File: src/rtl/irq_ctrl.sv
// irq_ctrl -- external interrupt controller in front of the CPU's four
// external interrupt lines.
//
// Peripheral requests are rising-edge detected into a pending register.
// Pending bits are gated by a software mask, and the lowest eligible index
// is dispatched as a PULSE_LEN-cycle pulse on ext_int[sel % 4]. The
// controller then waits for a rising edge on reti, or a timeout, and holds
// ext_int low for one gap cycle before the next dispatch can start.
//
// Ports:
//   clk, reset      clock, synchronous active-high reset
//   src_irq         peripheral requests (rising-edge triggered)
//   mask_we/wdata   mask register write (1 = source enabled)
//   clr_we/wdata    write-1-to-clear pending; any write clears timeout_flag
//   reti            CPU return-from-interrupt (rising edge = acknowledge)
//   ext_int         CPU ext_int1..4 (bit n drives line n+1)
//   cur_src         index of the most recently dispatched source
//   pending, mask   register read-back
//   busy            high whenever the FSM is not idle
//   timeout_flag    sticky, set when an acknowledge timed out
module irq_ctrl #(
    parameter int NSRC        = 8,
    parameter int PULSE_LEN   = 2,
    parameter int ACK_TIMEOUT = 1024
) (
    input  logic            clk,
    input  logic            reset,
    input  logic [NSRC-1:0] src_irq,
    input  logic            mask_we,
    input  logic [NSRC-1:0] mask_wdata,
    input  logic            clr_we,
    input  logic [NSRC-1:0] clr_wdata,
    input  logic            reti,
    output logic [3:0]      ext_int,
    output logic [7:0]      cur_src,
    output logic [NSRC-1:0] pending,
    output logic [NSRC-1:0] mask,
    output logic            busy,
    output logic            timeout_flag
);

    localparam int PW = $clog2(PULSE_LEN + 1);
    localparam int TW = $clog2(ACK_TIMEOUT + 1);

    typedef enum logic [1:0] {
        S_IDLE,
        S_PULSE,
        S_WAIT_ACK,
        S_GAP
    } state_t;

    state_t          state;
    state_t          state_nxt;
    logic [NSRC-1:0] src_prev;
    logic            reti_prev;
    logic [PW-1:0]   pulse_cnt;
    logic [TW-1:0]   ack_cnt;

    logic [NSRC-1:0] eligible;
    logic [NSRC-1:0] rise;
    logic [NSRC-1:0] clr_bits;
    logic [NSRC-1:0] disp_bits;
    logic [3:0]      sel;
    logic            sel_found;
    logic            dispatch;
    logic            reti_rise;
    logic            ack_expire;

    assign eligible   = pending & mask;
    assign rise       = src_irq & ~src_prev;
    assign clr_bits   = clr_we ? clr_wdata : '0;
    assign reti_rise  = reti & ~reti_prev;
    assign ack_expire = (ack_cnt == TW'(ACK_TIMEOUT - 1));
    assign dispatch   = (state == S_IDLE) && (eligible != '0);
    assign disp_bits  = dispatch ? (NSRC'(1) << sel) : '0;

    // Lowest eligible index has priority.
    always_comb begin
        sel       = '0;
        sel_found = 1'b0;
        for (int unsigned i = 0; i < NSRC; i++) begin
            if (eligible[i] && !sel_found) begin
                sel       = 4'(i);
                sel_found = 1'b1;
            end
        end
    end

    // State register
    always_ff @(posedge clk) begin
        if (reset) state <= S_IDLE;
        else       state <= state_nxt;
    end

    // Next-state logic
    always_comb begin
        state_nxt = state;
        case (state)
            S_IDLE:     if (dispatch) state_nxt = S_PULSE;
            S_PULSE:    if (pulse_cnt == '0) state_nxt = S_WAIT_ACK;
            S_WAIT_ACK: if (reti_rise || ack_expire) state_nxt = S_GAP;
            S_GAP:      state_nxt = S_IDLE;
            default:    state_nxt = S_IDLE;
        endcase
    end

    // Outputs: decoded from registered state and cur_src, so ext_int only
    // changes on clock edges and at most one line is ever high.
    always_comb begin
        busy    = (state != S_IDLE);
        ext_int = '0;
        if (state == S_PULSE) ext_int[cur_src[1:0]] = 1'b1;
    end

    // Datapath registers
    always_ff @(posedge clk) begin
        if (reset) begin
            // src_prev tracks the live input during reset so that a request
            // already high at reset release is not seen as a new edge.
            src_prev     <= src_irq;
            reti_prev    <= 1'b0;
            pending      <= '0;
            mask         <= '0;
            cur_src      <= '0;
            timeout_flag <= 1'b0;
            pulse_cnt    <= '0;
            ack_cnt      <= '0;
        end else begin
            src_prev  <= src_irq;
            reti_prev <= reti;

            // New edges win over both clear sources on the same bit.
            pending <= (pending & ~clr_bits & ~disp_bits) | rise;

            if (mask_we) mask <= mask_wdata;

            if (state == S_WAIT_ACK && !reti_rise && ack_expire)
                timeout_flag <= 1'b1;
            else if (clr_we)
                timeout_flag <= 1'b0;

            if (dispatch) begin
                cur_src   <= 8'(sel);
                pulse_cnt <= PW'(PULSE_LEN - 1);
            end else if (state == S_PULSE && pulse_cnt != '0) begin
                pulse_cnt <= pulse_cnt - 1'b1;
            end

            if (state != S_WAIT_ACK)
                ack_cnt <= '0;
            else if (ack_cnt != TW'(ACK_TIMEOUT))
                ack_cnt <= ack_cnt + 1'b1;
        end
    end

endmodule

File: config.mk
export PLATFORM = asap7
export DESIGN_NAME = irq_ctrl
export DESIGN_NICKNAME = d
export VERILOG_FILES = /design/src/rtl/irq_ctrl.sv
export SDC_FILE = /design/constraint.sdc
export NUM_CORES = 1
export LEC_CHECK = 0
export ABC_AREA = 1
export BUFFER_PORTS_ARGS = -buffer_cell BUFx4_ASAP7_75t_R
export CORE_MARGIN = 0.75
export CORE_UTILIZATION = 40
export CORNER = BC
export CTS_CLUSTER_SIZE = 10
export DETAILED_ROUTE_END_ITERATION = 6
export SLEW_MARGIN = 10
export SYNTH_ARGS = -nofsm -noshare
export SYNTH_HDL_FRONTEND = slang
export SYNTH_SLANG_ARGS = --single-unit
File: constraint.sdc
# times in ps, capacitances in fF
create_clock -name clk -period 250 [get_ports clk]
set_clock_uncertainty 5 [all_clocks]
set_input_delay 50 -clock clk [delete_from_list [all_inputs] [get_ports clk]]
set_output_delay 50 -clock clk [all_outputs]
set_load 2 [all_outputs]
Word level (Yosys, flattened, before mapping)
Cells that the tools add are included.

storage, ports and cells
  flip-flop bits (word level) = 45
  latch bits = 0
  bits in writable memories = 0
  memory bits (read-only) = 0
  output and inout bits = 30
  word-level logic and storage cells = 92
  memories = 0

operators by class
  add/sub/neg operators = 2
  $mul = 0
  div/mod/pow operators = 0
  $lt $le $gt $ge = 2
  eq/ne operators = 9
  shifts and indexed selects = 1
  mux-type cells = 27
  bitwise operators = 10
  reduce and logical (&&, ||, !) cells = 31

operator list
  kind                                                                           count
  8-bit bitwise AND                                                              4
  4-bit two-way mux                                                              6
  8-bit inverter                                                                 3
  8-bit two-way mux                                                              2
  1-bit two-way mux                                                              13
  1-bit logical AND                                                              12
  11-bit by 1-bit adder with 11-bit output (second input constant)               1
  11-bit by 10-bit equality test with 1-bit output (second input constant)       1
  11-bit != test (second input constant)                                         1
  1-bit logical NOT                                                              8
  2-bit two-way mux                                                              4
  2-bit != test (second input constant)                                          4
  8-bit OR                                                                       1
  2-bit case mux with 4 select lines                                             1
  2-bit nonzero test                                                             4
  8-bit nonzero test                                                             1
  1-bit by 4-bit left shift with 8-bit output (first input constant)             1
  2-bit equality test (second input constant)                                    2
  2-bit logical NOT                                                              2
  2-bit OR reduction                                                             2
  2-bit by 3-bit less-than comparator with 1-bit output (second input constant)  1
  3-bit AND reduction                                                            1
  1-bit demux with 2-bit select                                                  1
  2-bit by 1-bit equality test with 1-bit output (second input constant)         1
  5 further kinds                                                                5

Longest topological paths before layout
Gate-level depths: netlist (run 1).

  word-level depth = 28
  mapped depth = 8
  gate-level depth less buffers = 8

Least setup slack after synthesis (run 1)
Ideal clock, no wire load.

  kind = register -> register
  start = register pending[0]
  end = register cur_src[1]
  data arrival time = 151.4 ps
  data required time = 229.8 ps
  slack = 78.4 ps
  stages on the path, launching flop included = 9
  path buffers = 0
  cell sequence = DFFHQNx1 -> NOR2x2 -> NOR2x2 -> NAND2x2 -> NAND2x2 -> NAND2x2 -> INVx4 -> AO21x1 -> NOR2x1

between the ends
  cells in the longest elaborated chain, start to end = 23
  elaborated cells between the ends (all ways) = 30

RTL lines
  what                    line  source
  start, declared         36    output logic [NSRC-1:0] pending,
  start signal, assigned  133   pending <= (pending & ~clr_bits & ~disp_bits) | rise;
  8-bit bitwise AND (*)   69    assign eligible = pending & mask;
  1-bit two-way mux       82    if (eligible[i] && !sel_found) begin
  1-bit logical NOT       82
  1-bit logical AND       82
  1-bit two-way mux       82
  1-bit logical NOT       82
  1-bit logical AND       82
  1-bit two-way mux       82
  [... 7 more ...]        n/a
  1-bit logical AND       82
  1-bit two-way mux       82
  1-bit logical NOT       82
  1-bit logical AND       82
  1-bit two-way mux       82
  1-bit logical NOT       82
  1-bit logical AND       82
  4-bit two-way mux       82
  end signal, assigned    143   cur_src <= 8'(sel);
  end, declared           35    output logic [7:0] cur_src,

Every way passes the cells marked *; elsewhere a longest branch is shown, timed or not.
A chain may end at the register's enable or synchronous reset.

Final worst setup path (run 1)
  start = register state[0]
  end = output ext_int[0]

between the ends
  cells in the longest elaborated chain, start to end = 2

RTL lines
  what                                            line  source
  start, declared                                 52    state_t state;
  start signal, assigned                          92    else state <= state_nxt;
  2-bit by 1-bit equality test with 1-bit output  112   if (state == S_PULSE) ext_int[cur_src[1:0]] = 1'b1;
  4-bit two-way mux                               112
  end, declared                                   34    output logic [3:0] ext_int,

Every way passes these cells.

==> results.cfg, run 1 <==
[final_layout]
fillCellCount = 420
ff_latch_area_sq_um = 12.8
layout-drive-gt1-share_pct = 36.7
fin_nets = 341
final_common_cell = BUFx4
fin_util_pct = 51.4
multiInputGateArea_sq_um = 15.8
mostFrequentLayoutCells = 53 x BUFx4, 45 x INVx1, 44 x DFFHQNx1, 28 x NAND2x1, 28 x OA21x2
n_antenna_cell = 0
syn2layout_area_growth_pct = 24.5
final_cells = 377

[logic_synthesis]
yosysWarnings = 1
yosys.area_share.simple_pct = 28.7
syn-cell-area_sq_um = 31.6
synth_xor_area_share_pct = 0
synth-compound-area-share_pct = 21.2
ys_ff_latch = 44
ys_seq_area_share_pct = 40.6
synth_top_area_share_pct = 40.6
synth_fa_ha_area_share_pct = 0
synthTopCellsByArea = DFFHQNx1 41%, OA21x2 9.0%, NAND2x1 7.7%
yosys.area.top_type = DFFHQNx1
yosysUniqueCellTypes = 25
syn_avg_cell_area_sq_um = 0.123
synth_comb_area_leader = simple AND/OR/NAND/NOR gates
synth_cells = 257

[clocking]
cts_buffer_depth = 2
clkSinkCount = 44
clk_pin_slew_worst_paths_ps = 31
htree_levels = 2
postCtsSetupBuffers = 0
numCtsBuffers = 5
clock-root-buffer = BUFx2
cts_tree = done
cts_hold_buf = 0
clk_latency_ps = 42
ctsResizeCount = 0

[sta]
fin_crit_sh_pct = 86.0
worst_slew_pin_slew_ps = 83.7
timing.fmax_ghz = 4.65
rsz0062_at_grt = false
setup_tns_ps = 0
setup_viol = 0
fin_ws_ps = 35.0
fin_crit_ps = 215
slew_viol_final = 0
relSlewSlack_pct = 73.8
report.final.hold_viol_count = 0

[placed_design]
place_ws_ps = 64.8
dp.cells = 369
gp_congestion = 0.549
portBuffers = 53
place_hpwl_um = 454

[global_route]
overflow = 0
grt_pass1_wl_um = 927
grt_max_degree = 16
track_usage_pct = 6.69
first_global_vias = 2089

[floorplan]
dieArea_sq_um = 108
core_area_sq_um = 76.5
die_width_um = 10.4
rows = 32
initial_core_util_pct = 41.3
ioPinCount = 59
die_h_um = 10.4

[worst_setup_path]
timing.rr.start = mask[4]$_SDFFE_PP0P_
crit_arrival_ps = 160
required_ps = 195
ff2ff_setup_slack_ps = 70
r2r_cells = 7
path_max_fanout = 7
setup.worst_path.end_class = output port
r2r-end = pending[3]$_SDFF_PP0_
start_kind = flop
critical_path_class = flop to output port

[drt]
via_count = 2124
drc = 0
via_per_inst = 5.63
wirelength_um = 560
drt_first_pass_iters = 3
wl_per_cell_um = 1.49
route.antenna.remaining_nets = 0
initialDrtViolationCount = 5

[outcome]
status = finished, final reports clean

[power_and_ir_drop]
p_clk_share_pct = 28.2
p_seq_share_pct = 47.0
p_int_w = 0.000451
power.density_nw_per_um2 = 16300
comb_power_share_pct = 24.8
peakVddDrop_uv = 3590
leakage_nw = 23.6
netSwitchingFraction_pct = 29.6
netSwitchingPower_w = 0.000189

[worst_hold_path]
whs_endpoint = src_prev[0]$_DFF_P_
hp-start = src_irq[0]
hp-class = input port to flop
whs_path_depth = 1

[job]
drv_cap = 0
## metrics by stage
stage                     instance area, sq um  power (W)  hold slack [ps]
after detailed placement                  38.4   0.000471             33.1
final                                     39.4   0.000640             6.23
after global routing                      39.4   0.000660             2.74
after floorplan                           31.8   0.000420             32.3
after CTS                                 39.4   0.000644             5.28
after global placement                    38.4   0.000471             33.0
## state kept, by name, indices dropped and copies added (netlist names)
name          flops
src_prev          8
timeout_flag      1
mask              8
state             2
ack_cnt          11
reti_prev         1
pending           8
cur_src           3
pulse_cnt         2
## layer usage
metal  vias up  routed length, um  global-route usage [%]
M1         908                  -                       -
M2        1090                266                    16.5
M3          89                230                    11.2
M4          37                 37                    2.34
M5           0                 26                    2.83
M6           0                  0                       0
M7           -                  0                       0
## power by group through the flow
stage / registers, W / logic [W] / clock network, W
3_3_place_gp: 0.000311 / 0.000160 / 0
6_report: 0.000301 / 0.000159 / 0.000180
3_5_place_dp: 0.000311 / 0.000160 / 0
5_1_grt: 0.000303 / 0.000167 / 0.000191
2_1_floorplan: 0.000309 / 0.000111 / 0
4_1_cts: 0.000301 / 0.000161 / 0.000182
## worst max path at each step
stage	start	endpoint	slack (ps)	cells past startpoint
2_1_floorplan	pending[0]$_SDFF_PP0_	cur_src[1]$_SDFFE_PP0P_	78	8
3_3_place_gp	reset	pulse_cnt[1]$_SDFFE_PP0P_	64	4
3_5_place_dp	reset	pulse_cnt[1]$_SDFFE_PP0P_	65	4
4_1_cts	state[0]$_SDFFE_PP0P_	ext_int[0]	33	3
5_1_grt	state[0]$_SDFFE_PP0P_	ext_int[2]	28	3
6_report	state[0]$_SDFFE_PP0P_	ext_int[0]	35	3
## cell type report
type                    instances  share of cell area, %
inverters                      50                   5.82
flip-flops and latches         44                   32.6
multi-input cells             153                   40.1
clock buffers                   8                   2.41
repair buffers                 53                   13.7
well taps                      64                   4.74
tie cells                       5                  0.556
## cells by family after synthesis
family / count (synthesis)
buf+inv: 59
flops: 44
other cells: 1
simple gates: 92
compound gates: 61
## cell usage after synthesis (all sizes together)
cell type	instances
NAND3	1
OR4	1
AOI21	17
NOR2	27
OAI21	9
OAI22	1
NOR3	2
INV	50
DFFHQN	44
AOI211	1
BUF	9
NAND2	32
TIELO	1
AND3	18
AOI22	1
OA21	28
AO21	4
OR5	1
AND4	1
OR3	1
AND2	8
## worst max-delay path: stages (launching register included)
cell and delay [ps]:
DFFHQNx1 52, NOR2x1 25, AND3x1 23, BUFx4 18
Note: power is estimated with default switching activity, not from simulation.
==> run 2, diff against run 1 <==
--- a/config.mk
+++ b/config.mk
@@ -12,6 +12,7 @@
 export CORNER = BC
 export CTS_CLUSTER_SIZE = 10
 export DETAILED_ROUTE_END_ITERATION = 6
+export RECOVER_POWER = 25
 export SLEW_MARGIN = 10
 export SYNTH_ARGS = -nofsm -noshare
 export SYNTH_HDL_FRONTEND = slang
==> constraint.sdc (replaced) <==
# times in ps, capacitances in fF
create_clock -name clk -period 250 [get_ports clk]
set_clock_uncertainty 5 [all_clocks]
set_input_delay 50 -clock clk [delete_from_list [all_inputs] [get_ports clk]]
set_output_delay 50 -clock clk [all_outputs]
set_load 10 [all_outputs]
==> run 2 against run 1 <==
Register-to-register slack about the same; global-route usage unchanged; utilization about the same; largest cell class unchanged; largest power group unchanged; highest routed layer unchanged.
==> results.cfg, run 2 (synthesis results as in run 1) <==
[outcome]
status = finished, final reports clean

[final_layout]
fin_nets = 341
final_common_cell = BUFx4
n_antenna_cell = 0
syn2layout_area_growth_pct = 24.4
regMostFlops = ack_cnt
mostFrequentLayoutCells = 52 x BUFx4, 45 x INVx1, 44 x DFFHQNx1, 28 x NAND2x1, 28 x OA21x2
largest_register_ff_count = 11
layout-drive-gt1-share_pct = 36.7

[clocking]
postCtsSetupBuffers = 0
numCtsBuffers = 5
clk_latency_ps = 42
clock-root-buffer = BUFx2
ctsResizeCount = 0
htree_levels = 2
clkSinkCount = 44
cts_hold_buf = 0
cts_buffer_depth = 2
clk_pin_slew_worst_paths_ps = 31
cts_tree = done

[drt]
via_per_inst = 5.63
wl_per_cell_um = 1.49
route.antenna.remaining_nets = 0
routedLengthm2_um = 266
via_count = 2124
initialDrtViolationCount = 5
wl_m3_um = 230
drc = 0
wirelength_um = 560
drt_first_pass_iters = 3
dr_wl_m4_um = 37

[worst_setup_path]
r2r-end = pending[3]$_SDFF_PP0_
setup.worst_path.end_class = output port
start_kind = flop
critical_path_class = flop to output port
path_max_fanout = 7
timing.rr.start = mask[4]$_SDFFE_PP0P_
crit_start = state[0]$_SDFFE_PP0P_
ff2ff_setup_slack_ps = 69
r2r_cells = 7
required_ps = 195
endpoint = ext_int[2]
crit_arrival_ps = 167

[sta]
setup_viol = 0
timing.fmax_ghz = 4.50
slew_viol_final = 0
worst_slew_pin_slew_ps = 85.3
fin_crit_ps = 222
worst_hold_slack_ps = 6.23
report.final.hold_viol_count = 0
rsz0062_at_grt = false
relSlewSlack_pct = 73.3
fin_crit_sh_pct = 88.9
setup_tns_ps = 0

[floorplan]
die_width_um = 10.4
dieArea_sq_um = 108
core_area_sq_um = 76.5
ioPinCount = 59
initial_core_util_pct = 41.3
rows = 32
die_h_um = 10.4

[global_route]
overflow = 0
track_usage_pct = 6.69
first_global_vias = 2089
grt_max_degree = 16
grt_pass1_wl_um = 927

[power_and_ir_drop]
peakVddDrop_uv = 4190
leakage_nw = 23.6
power.density_nw_per_um2 = 17500

[worst_hold_path]
hp-class = input port to flop
hp-start = src_irq[0]

[placed_design]
place_hpwl_um = 454
gp_congestion = 0.549
portBuffers = 53

[job]
drv_cap = 0
==> run 2: where the power goes <==
group          total (W)  switching, W  internal (W)
clock           0.000180     0.0000891     0.0000910
sequential      0.000301     0.0000169      0.000284
combinational   0.000206      0.000130     0.0000762
total           0.000687      0.000236      0.000451
==> run 2: critical path, cell delays in order, from the launching register on <==
cell      delay (ps)
DFFHQNx1          52
NOR2x1            25
AND3x1            23
BUFx4             25
==> run 2: stage by stage <==
step	utilization [%]	total power [W]	cells	setup slack [ps]	area [sq um]
detailed placement	50.2	0.000518	369	64.8	38.4
global route	51.4	0.000707	377	20.3	39.3
global placement	50.2	0.000518	369	64.4	38.4
CTS	51.4	0.000691	377	26.4	39.4
finish	51.4	0.000687	377	27.8	39.3
floorplan	-	0.000467	261	65.2	31.8
==> run 2: layer usage <==
metal	share of wire [%]	track usage, %	vias to the layer above
M6	0	0	0
M2	48	16.5	1090
M1	-	-	908
M7	0	0	-
M4	6.6	2.34	37
M3	41	11.2	89
M5	4.6	2.83	0
==> run 2: worst min-delay path by stage <==
stage / depth (start not counted) / slack [ps] / to
final: 1 / 6 / src_prev[0]$_DFF_P_
after floorplan: 2 / 32 / pending[0]$_SDFF_PP0_
after CTS: 1 / 5 / src_prev[2]$_DFF_P_
after global routing: 1 / 3 / src_prev[0]$_DFF_P_
after detailed placement: 2 / 33 / pending[2]$_SDFF_PP0_
after global placement: 2 / 33 / pending[0]$_SDFF_PP0_
==> run 2: final cells by class <==
type	count	area, sq um
fill	420	37.2
timing repair buffer	53	5.38
tie	5	0.219
inverter	50	2.29
tap	64	1.87
clock buffer	8	0.948
multi-input combinational	153	15.8
sequential	44	12.8
==> run 3, diff against run 2 <==
--- a/config.mk
+++ b/config.mk
@@ -12,6 +12,7 @@
 export CORNER = BC
 export CTS_CLUSTER_SIZE = 10
 export DETAILED_ROUTE_END_ITERATION = 6
+export GPL_TIMING_DRIVEN = 0
 export RECOVER_POWER = 25
 export SLEW_MARGIN = 10
 export SYNTH_ARGS = -nofsm -noshare
==> run 3 against run 2 <==
Critical path depth unchanged; first-iteration DRC count rose to 5.4 times the previous value; combinational power barely moved; non-clock buffer count rose by 7; sequential cell count is the same; sequential power about the same; via count grew 1.3%; count of clock-buffer cells in the layout fell by 1; routed wire length is 0.71% lower.
==> results.cfg, run 3 (synthesis results as in run 1) <==
[floorplan]
die_width_um = 10.4
rows = 32
die_h_um = 10.4
dieArea_sq_um = 108
core_area_sq_um = 76.5
initial_core_util_pct = 41.3
ioPinCount = 59

[outcome]
status = finished, final reports clean

[placed_design]
portBuffers = 51
gp_congestion = 0.537
place_hpwl_um = 463
dp.cells = 376

[drt]
route.antenna.remaining_nets = 0
initialDrtViolationCount = 27
routed.top_layer = M5
routedLengthm2_um = 251
wirelength_um = 556
drc = 0
wl_per_cell_um = 1.45
via_per_inst = 5.60
via_count = 2152
drt_first_pass_iters = 2
wl_m3_um = 248
dr_wl_m4_um = 31

[clocking]
clk_latency_ps = 41
clkSinkCount = 44
clock-root-buffer = BUFx2
cts_buffer_depth = 2
cts_hold_buf = 0
htree_levels = 2
ctsResizeCount = 0
postCtsSetupBuffers = 0
clk_pin_slew_worst_paths_ps = 30
cts_tree = done
numCtsBuffers = 5

[global_route]
overflow = 0
grt_max_degree = 14
grt_pass1_wl_um = 941
first_global_vias = 2189
track_usage_pct = 6.73

[sta]
worst_hold_slack_ps = 6.38
setup_tns_ps = 0
relSlewSlack_pct = 82.4
rsz0062_at_grt = false
worst_slew_pin_slew_ps = 56.2
fin_crit_sh_pct = 89.1
slew_viol_final = 0
timing.fmax_ghz = 4.49
report.final.hold_viol_count = 0
fin_crit_ps = 223
setup_viol = 0

[final_layout]
fin_nets = 348
final_common_cell = BUFx4
regMostFlops = ack_cnt
syn2layout_area_growth_pct = 25.3
final_cells = 384
n_antenna_cell = 0
largest_register_ff_count = 11
mostFrequentLayoutCells = 51 x BUFx4, 45 x INVx1, 44 x DFFHQNx1, 28 x NAND2x1, 28 x OA21x2
layout-drive-gt1-share_pct = 38.1

[worst_setup_path]
required_ps = 195
setup.worst_path.end_class = output port
critical_path_class = flop to output port
start_kind = flop
path_max_fanout = 7
crit_buf_inv = 1
critPathMaxStageDelay_ps = 52
r2r_cells = 7
crit_start = state[0]$_SDFFE_PP0P_
ff2ff_setup_slack_ps = 68
crit_arrival_ps = 168
cp_cell_sequence = NOR2x1 -> AND3x1 -> BUFx4
r2r-end = pending[3]$_SDFF_PP0_
endpoint = ext_int[0]
critical-path-top-delay-family = flip-flops
cp.depth = 3
timing.rr.start = mask[4]$_SDFFE_PP0P_
worst_path_max_delay_cell = DFFHQNx1

[power_and_ir_drop]
power.density_nw_per_um2 = 16600
fin_total_pwr_w = 0.000658
leakage_nw = 23.8
peakVddDrop_uv = 3420

[job]
drv_cap = 0

[worst_hold_path]
hp-class = input port to flop
-- run 3: layout make-up --
| cell class | count | area (sq um) |
|---|---|---|
| multi-input cells | 153 | 15.8 |
| clock inverters | 1 | 0.0729 |
| clock buffers | 7 | 0.671 |
| fillers | 473 | 36.9 |
| well taps | 64 | 1.87 |
| inverters | 50 | 2.29 |
| plain buffers | 9 | 0.656 |
| tie cells | 5 | 0.219 |
| flip-flops and latches | 44 | 12.8 |
| repair buffers | 51 | 5.21 |
-- run 3: how the worst min path moves through the flow --
stage / depth (start not counted) / from / slack, ps / to
5_1_grt: 1 / src_irq[1] / 4 / src_prev[1]$_DFF_P_
6_report: 1 / src_irq[6] / 6 / src_prev[6]$_DFF_P_
3_3_place_gp: 2 / src_prev[0]$_DFF_P_ / 33 / pending[0]$_SDFF_PP0_
2_1_floorplan: 2 / src_prev[0]$_DFF_P_ / 32 / pending[0]$_SDFF_PP0_
3_5_place_dp: 2 / src_prev[0]$_DFF_P_ / 33 / pending[0]$_SDFF_PP0_
4_1_cts: 1 / src_irq[1] / 6 / src_prev[1]$_DFF_P_
-- run 3: through the flow --
| stage | cell area [sq um] | util (%) | setup slack (ps) |
|---|---|---|---|
| floorplan | 31.8 | - | 65.2 |
| global placement | 38.9 | 50.8 | 51.9 |
| detailed placement | 38.9 | 50.8 | 52.3 |
| CTS | 39.6 | 51.8 | 26.0 |
| global route | 39.6 | 51.8 | 19.0 |
| finish | 39.6 | 51.8 | 27.2 |
-- run 3: report_power, final --
group	internal, W	switching, W	leakage [nW]	total, W
Combinational	0.0000778	0.000130	16.2	0.000208
Sequential	0.000284	0.0000169	7.06	0.000301
Clock	0.0000617	0.0000879	0.538	0.000150
-- run 3: metal layers --
layer | global-route usage (%) | up-vias
M1 | - | 922
M2 | 15.4 | 1102
M3 | 12.6 | 92
M4 | 2.08 | 36
M5 | 2.79 | 0
M6 | 0 | 0
M7 | 0 | -
